### src/rtl/led_array_pattern_driver.sv
// LED array driver: latches a pattern/mode/period on cfg_load, then animates
// the array on its own (static, blink, chase, fill) with PWM dimming applied
// to every lit channel. led_out is registered and polarity-adjusted.
module led_array_pattern_driver #(
  parameter int N_LED      = 8,
  parameter int PRESC_DIV  = 50000,
  parameter int PWM_W      = 4,
  parameter bit ACTIVE_LOW = 1'b1
) (
  input  logic               clk,
  input  logic               rst_n,
  input  logic               cfg_load,
  input  logic [1:0]         cfg_mode,
  input  logic [N_LED-1:0]   cfg_pattern,
  input  logic [7:0]         cfg_period,
  input  logic [PWM_W-1:0]   brightness,
  output logic [N_LED-1:0]   led_out,
  output logic               step_pulse
);

  localparam int PW = (PRESC_DIV > 2) ? $clog2(PRESC_DIV) : 1;
  localparam int FW = $clog2(N_LED + 1);

  localparam logic [PW-1:0]    PRESC_LAST = PW'(PRESC_DIV - 1);
  localparam logic [FW-1:0]    FILL_FULL  = FW'(N_LED);
  localparam logic [N_LED-1:0] ALL_OFF    = {N_LED{ACTIVE_LOW}};

  typedef enum logic [1:0] {
    MODE_STATIC = 2'b00,
    MODE_BLINK  = 2'b01,
    MODE_CHASE  = 2'b10,
    MODE_FILL   = 2'b11
  } mode_e;

  mode_e              mode_q,       mode_d;
  logic [N_LED-1:0]   pattern_q,    pattern_d;
  logic [7:0]         period_q,     period_d;
  logic [PW-1:0]      presc_q,      presc_d;
  logic [7:0]         step_cnt_q,   step_cnt_d;
  logic               phase_q,      phase_d;
  logic [FW-1:0]      fill_q,       fill_d;
  logic [PWM_W-1:0]   pwm_q,        pwm_d;
  logic [N_LED-1:0]   led_q,        led_d;
  logic               step_pulse_q, step_pulse_d;

  logic               tick;
  logic [7:0]         period_eff;
  logic               step_now;
  logic               lit;
  logic [N_LED-1:0]   fill_mask;
  logic [N_LED-1:0]   frame;

  // Base tick, step detection (a period of 0 behaves as 1) and PWM gate.
  assign tick       = (presc_q == PRESC_LAST);
  assign period_eff = (period_q == 8'd0) ? 8'd1 : period_q;
  assign step_now   = tick && (step_cnt_q == (period_eff - 8'd1));
  assign lit        = (pwm_q < brightness) || (&brightness);

  // Fill bar: channel gi is lit when it lies below the current fill level.
  for (genvar gi = 0; gi < N_LED; gi++) begin : g_fill
    assign fill_mask[gi] = (FW'(gi) < fill_q);
  end

  // Logical frame as a function of the animation state.
  always_comb begin
    frame = '0;
    unique case (mode_q)
      MODE_STATIC: frame = pattern_q;
      MODE_BLINK:  frame = phase_q ? '0 : pattern_q;
      MODE_CHASE:  frame = pattern_q;
      MODE_FILL:   frame = fill_mask;
      default:     frame = '0;
    endcase
  end

  // Next-state: a load restarts everything and suppresses a coincident step.
  always_comb begin
    mode_d       = mode_q;
    pattern_d    = pattern_q;
    period_d     = period_q;
    presc_d      = tick ? '0 : presc_q + PW'(1);
    step_cnt_d   = step_cnt_q;
    phase_d      = phase_q;
    fill_d       = fill_q;
    pwm_d        = pwm_q + PWM_W'(1);
    step_pulse_d = 1'b0;
    led_d        = (frame & {N_LED{lit}}) ^ ALL_OFF;

    if (cfg_load) begin
      mode_d     = mode_e'(cfg_mode);
      pattern_d  = cfg_pattern;
      period_d   = cfg_period;
      presc_d    = '0;
      step_cnt_d = 8'd0;
      phase_d    = 1'b0;
      fill_d     = '0;
      pwm_d      = '0;
    end else begin
      if (tick) begin
        step_cnt_d = step_now ? 8'd0 : step_cnt_q + 8'd1;
      end
      if (step_now) begin
        step_pulse_d = 1'b1;
        unique case (mode_q)
          MODE_BLINK: phase_d   = ~phase_q;
          MODE_CHASE: pattern_d = {pattern_q[N_LED-2:0], pattern_q[N_LED-1]};
          MODE_FILL:  fill_d    = (fill_q == FILL_FULL) ? '0 : fill_q + FW'(1);
          default:    ;
        endcase
      end
    end
  end

  // State and output registers with asynchronous return to the idle state.
  always_ff @(posedge clk or negedge rst_n) begin
    if (!rst_n) begin
      mode_q       <= MODE_STATIC;
      pattern_q    <= '0;
      period_q     <= 8'd1;
      presc_q      <= '0;
      step_cnt_q   <= 8'd0;
      phase_q      <= 1'b0;
      fill_q       <= '0;
      pwm_q        <= '0;
      led_q        <= ALL_OFF;
      step_pulse_q <= 1'b0;
    end else begin
      mode_q       <= mode_d;
      pattern_q    <= pattern_d;
      period_q     <= period_d;
      presc_q      <= presc_d;
      step_cnt_q   <= step_cnt_d;
      phase_q      <= phase_d;
      fill_q       <= fill_d;
      pwm_q        <= pwm_d;
      led_q        <= led_d;
      step_pulse_q <= step_pulse_d;
    end
  end

  assign led_out    = led_q;
  assign step_pulse = step_pulse_q;

endmodule
### config.mk
export PLATFORM = asap7
export DESIGN_NAME = led_array_pattern_driver
export DESIGN_NICKNAME = d
export VERILOG_FILES = /design/src/rtl/led_array_pattern_driver.sv
export SDC_FILE = /design/constraint.sdc
export NUM_CORES = 1
export LEC_CHECK = 0
export BUFFER_PORTS_ARGS = -buffer_cell BUFx4_ASAP7_75t_R
export CAP_MARGIN = 10
export CORE_MARGIN = 1
export CORE_UTILIZATION = 50
export CORNER = TC
export DETAILED_ROUTE_END_ITERATION = 12
export PLACE_DENSITY = 0.79
export SETUP_SLACK_MARGIN = 10.0
export SYNTH_ARGS = -nofsm -noshare
export SYNTH_HDL_FRONTEND = slang
export SYNTH_SLANG_ARGS = --single-unit
### constraint.sdc
# times in ps, capacitances in fF
create_clock -name clk -period 481 [get_ports clk]
set_input_delay 96.2 -clock clk [delete_from_list [all_inputs] [get_ports clk]]
set_output_delay 96.2 -clock clk [all_outputs]
set_load 1 [all_outputs]
### Word-level counts from Yosys, hierarchy flattened

Index checks and enable logic that the tools add are counted.

| storage, ports and cells | value |
|---|---|
| register bits after elaboration | 60 |
| input bits | 25 |
| output and inout bits | 9 |

| cells by class | value |
|---|---|
| add/subtract/negate cells | 5 |
| magnitude comparators | 9 |
| equal/unequal tests | 6 |
| multiplexer cells | 21 |
| bitwise gates (word level) | 3 |
| reductions and logical operators | 14 |

Operator list:

| operator | count |
|---|---|
| $mux W8 | 8 |
| $mux W16 | 2 |
| $pmux W8 S3 | 1 |
| $mux W4 | 5 |
| $add A16 B1 Y16 const B | 1 |
| $eq A16 B16 Y1 const B | 1 |
| $lt A3 B4 Y1 const A | 4 |
| $reduce_bool A2 Y1 | 5 |
| $add A4 B1 Y4 const B | 2 |
| $add A8 B1 Y8 const B | 1 |
| $and A8 B8 Y8 | 1 |
| $eq A8 B8 Y1 | 1 |
| $logic_not A8 Y1 | 1 |
| $lt A1 B4 Y1 const A | 2 |
| $lt A2 B4 Y1 const A | 2 |
| $not A8 Y8 | 1 |
| $sub A8 B1 Y8 const B | 1 |
| $reduce_and A2 Y1 | 3 |
| $mux W1 | 5 |
| $eq A2 B2 Y1 const B | 2 |
| $eq A4 B4 Y1 const B | 1 |
| $lt A4 B4 Y1 | 1 |
| $reduce_and A4 Y1 | 1 |
| $eq A2 B1 Y1 const B | 1 |
| 5 further kinds | 5 |

### Logic depth before layout (Yosys ltp)

Gate-level depths: netlist (run 1).

| depth | value |
|---|---|
| depth after elaboration | 8 |
| mapped depth | 8 |
| depth with buffers taken out | 6 |

### Worst setup path before layout (run 1)

Ideal clock, no wire load.

| path | value |
|---|---|
| kind | register to register |
| from | register period_q[1] |
| to | register fill_q[1] |
| setup time | 24.6 ps |
| arrival | 321.4 ps |
| data required time | 456.4 ps |
| path slack | 135.0 ps |
| cell stages (with the launch flop) | 9 |
| path buffers | 2 |
| period minus slack after synthesis | 346.0 ps |
| cells stage by stage | DFFASRHQNx1 -> BUFx4f -> AND4x1 -> AO21x1 -> XNOR2x2 -> OR5x1 -> BUFx3 -> OR5x1 -> OAI21x1 |

| on the way | value |
|---|---|
| cells in the longest elaborated chain, start to end | 7 |

RTL lines:

| element | line | RTL |
|---|---|---|
| start: declaration | 37 | `logic [7:0] period_q, period_d;` |
| start signal: assignment | 130 | `period_q <= period_d;` |
| $logic_not A8 Y1 | 55 | `assign period_eff = (period_q == 8'd0) ? 8'd1 : period_q;` |
| $mux W8 * | 55 |  |
| $sub A8 B1 Y8 * | 56 | `assign step_now = tick && (step_cnt_q == (period_eff - 8'd1));` |
| $eq A8 B8 Y1 * | 56 |  |
| $logic_and A1 B1 Y1 * | 56 |  |
| $reduce_bool A2 Y1 (no line) * | - |  |
| $reduce_and A2 Y1 (no line) * | - |  |
| end signal: assignment | 134 | `fill_q <= fill_d;` |
| end: declaration | 41 | `logic [FW-1:0] fill_q, fill_d;` |

Every way passes the cells marked *; elsewhere a longest branch is shown, timed or not.
A chain may end at the register's enable or synchronous reset.

### Worst setup path in the final report (run 1)

| path | value |
|---|---|
| from | register period_q[1] |
| to | register pattern_q[2] |

| on the way | value |
|---|---|
| cells in the longest elaborated chain, start to end | 7 |

RTL lines:

| element | line | RTL |
|---|---|---|
| $logic_not A8 Y1 | 55 |  |
| $mux W8 * | 55 |  |
| $sub A8 B1 Y8 * | 56 |  |
| $eq A8 B8 Y1 * | 56 |  |
| $logic_and A1 B1 Y1 * | 56 |  |
| $reduce_bool A2 Y1 (no line) * | - |  |
| $reduce_and A2 Y1 (no line) * | - |  |
| end signal: assignment | 129 | `pattern_q <= pattern_d;` |
| end: declaration | 36 | `logic [N_LED-1:0] pattern_q, pattern_d;` |

Marked as above.

==> impl_metrics.yaml, run 1 <==
grt:
  grt_pass1_wl_mm: 1.61
  grtUsageTotal_pct: 7.50
  grt_pass1_vias: 3514
  grt_max_degree: 61
  grt_remaining_overflow: 0
timing:
  timing.fmax_mhz: 2560
  worst_pin_slew_ps: 157
  fin_crit_ps: 391
  rsz0062_at_grt: "false"
  hold_viol_final: 0
  clock_skew_ps: 7.47
  slew_viol_final: 0
  finalSetupViolations: 0
  period_share_pct: 81.3
  hold_ws_ps: 48.2
  setup_tns_ps: 0
  slew_headroom_pct: 51.1
clocking:
  max-clock-path-buffers: 2
  clock_latency_ps: 66
  cts_hold_buf: 0
  ctsResizeCount: 0
  htreeDepth: 3
  cts_sinks: 60
  cts-root-buf: "BUFx2"
  postCtsSetupBuffers: 0
  clk_pin_slew_worst_paths_ps: 39
  cts_tree: "done"
  cts_buffers: 9
outcome:
  status: "finished, final reports clean"
finish:
  num_antenna_cells: 0
  fin_cells: 552
  final_cell_mix: "60 x DFFASRHQNx1, 60 x TIEHIx1, 42 x INVx1"
  fill_cells: 566
  area_growth_syn_to_layout_pct: 14.5
  layout.nets: 496
  drive_gt1_share_pct: 29.8
flow_run:
  maxCapViolCount: 0
critical_path:
  r2r.worst_path.cells: 6
  cp.required_ps: 528
  setup.worst_path.start_class: "flop"
  path_cells: "AND5x2 -> AND3x1 -> OR4x1 -> AOI211x1 -> AOI21x1 -> OA21x2"
  worstPathArrival_ps: 438
  r2r_setup_slack_ps: 90
  end_kind: "flop"
  rr_startpoint: "period_q[1]$_DFFE_PN0P_"
  max_stage_delay_ps: 93
  cp_max_fo: 9
  critPathKind: "flop to flop"
  cpMaxStageDelayCell: "DFFASRHQNx1"
  r2r_end: "pattern_q[2]$_DFFE_PN0P_"
detailed_routing:
  viasPerCell: 6.85
  vias: 3779
  m3RoutedLength_um: 497
  drtIter0Drc: 142
  ant_nets: 0
  wl_m4_um: 81
  drt-total-wl_um: 965
  dr.pass1.iters: 3
  drcViolationCount: 0
  m2Wirelength_um: 364
  wl_per_cell_um: 1.75
floorplanning:
  ios: 34
  die_h_um: 12.6
  die-area_um2: 158
  num_rows: 38
  die_w_um: 12.6
  core-area_um2: 108
  initial_utilization_pct: 51.6
power:
  power_switching_w: 0.000107
  internal-power_w: 0.000177
  p_sw_share_pct: 37.6
  power_density_nw_per_um2: 4450
  power_frac_comb_pct: 23.3
  p_seq_share_pct: 42.7
  p_leak_nw: 42.6
  ir_worst_vdd_v: 0.00193
  clock_power_share_pct: 34.0
  p_total_w: 0.000284
synthesis:
  ys_seq_area_share_pct: 40.8
  synthCells: 388
  yosysWarningCount: 1
  syn_avg_cell_area_um2: 0.144
  ys_ff_latch: 60
  yosysUniqueCellTypes: 36
  syn_area_um2: 55.7
placement:
  placed_cells_incl_taps: 536
  globalplace.congestion: 0.533
  dpl.hpwl_um: 698
  io_buffers: 33
worst_hold_path:
  holdCritPathClass: "primary input to async pin"
routing by layer:
layer  vias up  GRT usage [%]  part of all wire, %
M7           -              0                    0
M6           0              0                    0
M5           0           2.47                  2.2
M4          25           1.95                  8.4
M3         188           15.3                   52
M2        2110           17.0                   38
M1        1456              -                    -
metrics by stage:
step	utilization (%)	setup WS (ps)	instance area, um2
global route	59.1	75.9	63.8
CTS	59.1	90.8	63.8
floorplan	-	135	58.3
finish	59.1	90.1	63.8
global placement	57.6	104	62.2
detailed placement	57.6	99.6	62.2
synth_stat cells:
master,count,area [um2]
DFFASRHQNx1,60,22.7
INVx1,42,1.84
AND2x2,29,2.54
AO21x1,27,2.36
NAND2x1,23,2.01
NOR2x1,19,1.66
AND3x1,18,1.57
OR3x1,16,1.40
OA21x2,14,1.43
BUFx2,13,0.948
OAI21x1,13,1.52
OR2x2,11,0.962
OR4x1,11,1.12
AND4x1,10,1.02
AO211x2,10,2.33
NOR3x1,8,1.28
OA211x2,8,0.933
XOR2x2,8,1.28
OR5x1,7,0.816
OAI22x1,6,0.875
BUFx3,5,0.437
XNOR2x2,5,0.802
AOI211x1,4,0.700
AO221x1,3,0.437
AO32x1,3,0.350
BUFx4f,3,0.350
AND5x2,2,0.583
NAND3x1,2,0.321
AND4x2,1,0.117
AO31x2,1,0.233
AOI21x1,1,0.117
BUFx6f,1,0.146
MAJx2,1,0.131
OA22x2,1,0.146
TIEHIx1,1,0.0437
XNOR2x1,1,0.175
sequential cells by signal, summed over array words and instances (netlist names):
name        flops
fill_q          4
led_out         8
mode_q          2
pattern_q       8
period_q        8
phase_q         1
presc_q        16
pwm_q           4
step_cnt_q      8
step_pulse      1
power groups by stage:
stage               Combinational [W]  Clock [W]  Sequential [W]
finish                      0.0000662  0.0000965        0.000121
CTS                         0.0000663  0.0000971        0.000121
global route                0.0000697   0.000103        0.000122
detailed placement          0.0000661          0        0.000125
global placement            0.0000653          0        0.000125
floorplan                   0.0000543          0        0.000121
cells by family (layout without fill, tap and decap cells):
family	after synthesis	in the layout	synth area share [%]
AND/OR/NAND/NOR	157	157	27.6
AO/OA/AOI/OAI	91	91	20.5
buffers and inverters	64	93	6.67
flip-flops	60	60	40.8
XOR/XNOR	14	14	4.05
adder cells (fa/ha/maj)	1	1	0.235
other	1	60	0.0785
how the worst max path moves through the flow:
stage / start / endpoint / slack (ps) / cells after the start
global route: period_q[1]$_DFFE_PN0P_ / pattern_q[5]$_DFFE_PN0P_ / 76 / 6
detailed placement: period_q[0]$_DFFE_PN1P_ / pattern_q[6]$_DFFE_PN0P_ / 100 / 6
global placement: period_q[0]$_DFFE_PN1P_ / pattern_q[6]$_DFFE_PN0P_ / 104 / 6
CTS: period_q[1]$_DFFE_PN0P_ / pattern_q[5]$_DFFE_PN0P_ / 91 / 6
floorplan: period_q[1]$_DFFE_PN0P_ / fill_q[1]$_DFFE_PN0P_ / 135 / 8
finish: period_q[1]$_DFFE_PN0P_ / pattern_q[2]$_DFFE_PN0P_ / 90 / 6
area by class of cell:
type	instances	area (um2)	share of cell area [%]
Clock buffer	10	0.831	1.30
Clock inverter	6	0.773	1.21
Inverter	42	1.84	2.88
Multi-Input combinational cell	263	29.2	45.8
Sequential cell	60	22.7	35.6
Tap cell	76	2.22	3.47
Tie cell	60	2.62	4.11
Timing Repair Buffer	35	3.54	5.55
critical path, delay by kind of cell, from the launching register on:
kind | cells | cell delay [ps]
and+or+nand+nor | 3 | 113
DFF | 1 | 93
AOI/OAI and AO/OA | 3 | 163
Note: power is estimated with default switching activity, not from simulation.
==> inputs of run 2 (changes only) <==
Settings changed: PLACE_DENSITY 0.79 to 0.82.
Clock period 481 ps to 340 ps, I/O delays scaled along.
==> impl_metrics.yaml, run 2 (synthesized netlist as in run 1, its figures left out) <==
finish:
  multi_input_area_um2: 29.6
  num_antenna_cells: 0
  drive_gt1_share_pct: 36.1
  fill_cells: 545
  fin_area_um2: 67.9
  area_growth_syn_to_layout_pct: 21.9
  ff_latch_area_um2: 22.7
  fin_cells: 597
  layout.nets: 541
  largest_reg_flops: 16
  final_cell_mix: "60 x DFFASRHQNx1, 60 x TIEHIx1, 42 x INVx1"
  largest_register: "presc_q"
placement:
  dpl.hpwl_um: 753
  dpl_cell_area_um2: 65.2
  placed_cells_incl_taps: 570
  io_buffers: 33
  globalplace.congestion: 0.561
timing:
  timing.fmax_mhz: 2840
  period_share_pct: 104
  rsz0062_at_grt: "true"
  slew_viol_final: 0
  fin_ws_ps: -12.1
  finalSetupViolations: 18
  fin_crit_ps: 352
  hold_ws_ps: 22.6
  slew_headroom_pct: 58.9
  setup_tns_ps: -83.8
  clock_skew_ps: 6.65
  hold_viol_final: 0
  worst_pin_slew_ps: 132
critical_path:
  r2r_setup_slack_ps: -12
  rr_startpoint: "period_q[1]$_DFFE_PN0P_"
  critPathKind: "flop to flop"
  cp_max_fo: 6
  r2r_end: "fill_q[0]$_DFFE_PN0P_"
  setup.worst_path.start_class: "flop"
  cp.required_ps: 388
  worstPathArrival_ps: 400
  r2r.worst_path.cells: 8
  end_kind: "flop"
  crit_start: "period_q[1]$_DFFE_PN0P_"
  crit_end: "fill_q[0]$_DFFE_PN0P_"
outcome:
  violations: "negative setup slack"
  status: "finished, violations left"
power:
  p_total_w: 0.000418
  power_density_nw_per_um2: 6150
  ir_worst_vdd_v: 0.00347
  p_leak_nw: 50.2
grt:
  use_m3_pct: 17.9
  busiest_layer: "M3"
  grt_pass1_vias: 3918
  grt_max_degree: 52
  grt_pass1_wl_mm: 1.76
  m2_usage_pct: 17.3
  grtUsageTotal_pct: 8.25
  grt_util_m4_pct: 2.19
  grt_remaining_overflow: 0
clocking:
  cts_tree: "done"
  max-clock-path-buffers: 2
  cts_sinks: 60
  clk_pin_slew_worst_paths_ps: 37
  htreeDepth: 3
  cts_buffers: 9
  cts-root-buf: "BUFx2"
  clock_latency_ps: 66
floorplanning:
  die_h_um: 12.6
  core-area_um2: 108
  ios: 34
  initial_utilization_pct: 51.6
  die_w_um: 12.6
  die-area_um2: 158
  num_rows: 38
detailed_routing:
  ant_nets: 0
  drtIter0Drc: 111
  vias: 4062
  viasPerCell: 6.80
  drt-total-wl_mm: 1.07
  wl_per_cell_um: 1.79
  dr.pass1.iters: 4
  drcViolationCount: 0
worst_hold_path:
  holdCritPathClass: "primary input to async pin"
flow_run:
  maxCapViolCount: 0
-- run 2: power by group --
part | internal (W) | switching [W]
registers | 0.000157 | 0.00000996
logic | 0.0000568 | 0.0000554
clock network | 0.0000486 | 0.0000899
total | 0.000263 | 0.000155
-- run 2: metrics by stage --
stage / util [%] / worst slack [ps]
floorplan: - / 2.29
global placement: 60.4 / -3.97
detailed placement: 60.4 / -13.3
CTS: 62.7 / -11.7
global route: 62.9 / -19.1
finish: 62.9 / -12.1
-- run 2: how the worst min path moves through the flow --
stage | startpoint | end | slack (ps) | cells past startpoint
finish | rst_n | pattern_q[4]$_DFFE_PN0P_ | 23 | 1
global route | cfg_period[7] | period_q[7]$_DFFE_PN0P_ | 19 | 2
CTS | cfg_period[2] | period_q[2]$_DFFE_PN0P_ | 23 | 2
detailed placement | pattern_q[2]$_DFFE_PN0P_ | led_out[2]$_DFF_PN1_ | 70 | 2
global placement | pattern_q[5]$_DFFE_PN0P_ | led_out[5]$_DFF_PN1_ | 69 | 2
floorplan | rst_n | led_out[0]$_DFF_PN1_ | 41 | 0
-- run 2: timing repair --
| action | in CTS | in global routing |
|---|---|---|
| endpoints found under the setup margin | 21 | 23 |
| hold buffers | 0 | 0 |
| setup buffers | 6 | 2 |
| hold endpoints to repair | 0 | 0 |
| gates resized for setup | 2 | 0 |
| cloned | 3 | 0 |
| pin swaps | 24 | 6 |
-- run 2: worst max-delay path: stages (launching register included) --
cell and delay, ps:
DFFASRHQNx1 73, BUFx3 26, AND4x2 41, AO21x1 27, XNOR2x2 40, OR5x1 64
BUFx3 31, NOR2x1 12, AO21x1 20
-- run 2: layout make-up --
| cell class | instances | area share (%) |
|---|---|---|
| inverters | 42 | 2.70 |
| tie cells | 60 | 3.86 |
| clock buffers | 10 | 1.27 |
| multi-input cells | 265 | 43.6 |
| clock inverters | 6 | 0.837 |
| flip-flops and latches | 60 | 33.5 |
| repair buffers | 78 | 11.0 |
| well taps | 76 | 3.26 |
-- run 2: per-layer routing --
layer,vias to the layer above,share of wire [%],wire length [um]
M2,2222,34,366
M4,43,9.5,101
M1,1553,-,-
M6,0,0,0
M7,-,0,0
M5,0,3.4,36
M3,244,53,563
==> inputs of run 3 (changes only) <==
Settings changed: CELL_PAD_IN_SITES_DETAIL_PLACEMENT set to 2, CELL_PAD_IN_SITES_GLOBAL_PLACEMENT set to 2, CORE_UTILIZATION 50 to 37, PLACE_DENSITY 0.82 to 0.86.
==> impl_metrics.yaml, run 3 (synthesized netlist as in run 1, its figures left out) <==
critical_path:
  critPathKind: "flop to flop"
  r2r_end: "phase_q$_DFFE_PN0P_"
  max_stage_delay_ps: 82
  crit_family: "simple AND/OR/NAND/NOR gates"
  r2r_setup_slack_ps: -2
  cp_max_fo: 9
  crit_buf_inv: 0
  cp.required_ps: 385
  crit_end: "phase_q$_DFFE_PN0P_"
  cpMaxStageDelayCell: "DFFASRHQNx1"
  worstPathArrival_ps: 387
  path_cells: "AND4x2 -> OA211x2 -> OR4x1 -> OR4x2 -> OR5x1 -> OAI21x1"
  end_kind: "flop"
  r2r.worst_path.cells: 6
  crit_start: "period_q[1]$_DFFE_PN0P_"
  cp.depth: 6
  setup.worst_path.start_class: "flop"
  rr_startpoint: "period_q[1]$_DFFE_PN0P_"
clocking:
  cts_sinks: 60
  cts_buffers: 9
  clk_pin_slew_worst_paths_ps: 22
  htreeDepth: 3
  max-clock-path-buffers: 2
  cts_tree: "done"
  cts_hold_buf: 0
  cts-root-buf: "BUFx4"
  clock_latency_ps: 64
floorplanning:
  ios: 34
  die_w_um: 14.3
  core-area_um2: 148
  die-area_um2: 204
  num_rows: 45
  die_h_um: 14.3
  initial_utilization_pct: 37.6
grt:
  grt_pass1_wl_mm: 2.05
  grtUsageTotal_pct: 7.82
  grt_pass1_vias: 4063
  grt_remaining_overflow: 0
  grt_max_degree: 47
timing:
  timing.fmax_mhz: 2920
  slew_headroom_pct: 57.5
  hold_viol_final: 0
  fin_crit_ps: 342
  finalSetupViolations: 5
  setup_tns_ps: -5.52
  fin_ws_ps: -2.42
  rsz0062_at_grt: "true"
  worst_pin_slew_ps: 136
  slew_viol_final: 0
  clock_skew_ps: 4.64
  period_share_pct: 101
power:
  ir_worst_vdd_v: 0.00173
  p_leak_nw: 52.2
  power_density_nw_per_um2: 6590
  p_total_w: 0.000455
finish:
  layout.nets: 546
  fin_cells: 616
  fill_cells: 925
  drive_gt1_share_pct: 36.9
  multi_input_area_um2: 29.3
  ff_latch_area_um2: 22.7
  area_growth_syn_to_layout_pct: 23.8
  largest_register: "presc_q"
  num_antenna_cells: 0
  fin_area_um2: 69.0
  largest_reg_flops: 16
  final_cell_mix: "60 x DFFASRHQNx1, 60 x TIEHIx1, 50 x BUFx3"
worst_hold_path:
  holdCritPathClass: "primary input to async pin"
detailed_routing:
  viasPerCell: 6.51
  drt-total-wl_mm: 1.29
  wl_per_cell_um: 2.10
  drcViolationCount: 0
  vias: 4010
  dr.pass1.iters: 3
  ant_nets: 0
  drtIter0Drc: 107
placement:
  globalplace.congestion: 0.531
  preCtsSetupSlack_ps: -9.52
  dpl.hpwl_um: 951
  dpl_cell_area_um2: 65.9
  placed_cells_incl_taps: 588
  io_buffers: 33
outcome:
  violations: "negative setup slack"
  status: "finished, violations left"
flow_run:
  maxCapViolCount: 0
[run 3: final cells by class]
type / count / area share, %
multi-input combinational: 263 / 42.4
sequential: 60 / 33.0
timing repair buffer: 85 / 11.6
tap: 90 / 3.80
tie: 60 / 3.80
inverter: 42 / 2.66
clock buffer: 12 / 2.22
clock inverter: 4 / 0.486
[run 3: power breakdown]
part	switching [W]	internal (W)	total (W)
Sequential	0.0000107	0.000158	0.000169
Combinational	0.0000552	0.0000560	0.000111
Clock	0.0000851	0.0000897	0.000175
Total	0.000151	0.000304	0.000455
[run 3: worst reg2reg max path: stages, from the launching register on]
cell	delay, ps
DFFASRHQNx1	82
AND4x2	40
OA211x2	39
OR4x1	40
OR4x2	59
OR5x1	55
OAI21x1	10
[run 3: worst min-delay path by stage]
stage	from	endpoint	slack (ps)	depth (start not counted)
final	rst_n	presc_q[11]$_DFF_PN0_	21	1
after global routing	rst_n	presc_q[11]$_DFF_PN0_	19	1
after CTS	rst_n	presc_q[11]$_DFF_PN0_	24	1
after detailed placement	pattern_q[5]$_DFFE_PN0P_	led_out[5]$_DFF_PN1_	71	2
after global placement	pattern_q[5]$_DFFE_PN0P_	led_out[5]$_DFF_PN1_	69	2
after floorplan	rst_n	led_out[0]$_DFF_PN1_	41	0
[run 3: repair_timing]
action	4_1_cts	5_1_grt
endpoints found under the setup margin	20	21
setup buffers	3	9
pin swaps	9	19
gates resized for setup	1	1
[run 3: routing by layer]
layer	GRT usage, %	wire (um)	vias to the layer above	share of wire, %
M3	17.0	694	132	54
M4	1.55	63	18	4.9
M1	-	-	1556	-
M2	16.9	506	2304	39
M6	0	0	0	0
M7	0	0	-	0
M5	2.35	25	0	1.9
[run 3: stage by stage]
| step | utilization, % | hold WS [ps] |
|---|---|---|
| 3_5_place_dp | 44.5 | 71.2 |
| 2_1_floorplan | - | 41.3 |
| 4_1_cts | 45.9 | 24.1 |
| 6_report | 46.5 | 20.8 |
| 3_3_place_gp | 44.5 | 69.5 |
| 5_1_grt | 46.5 | 19.3 |
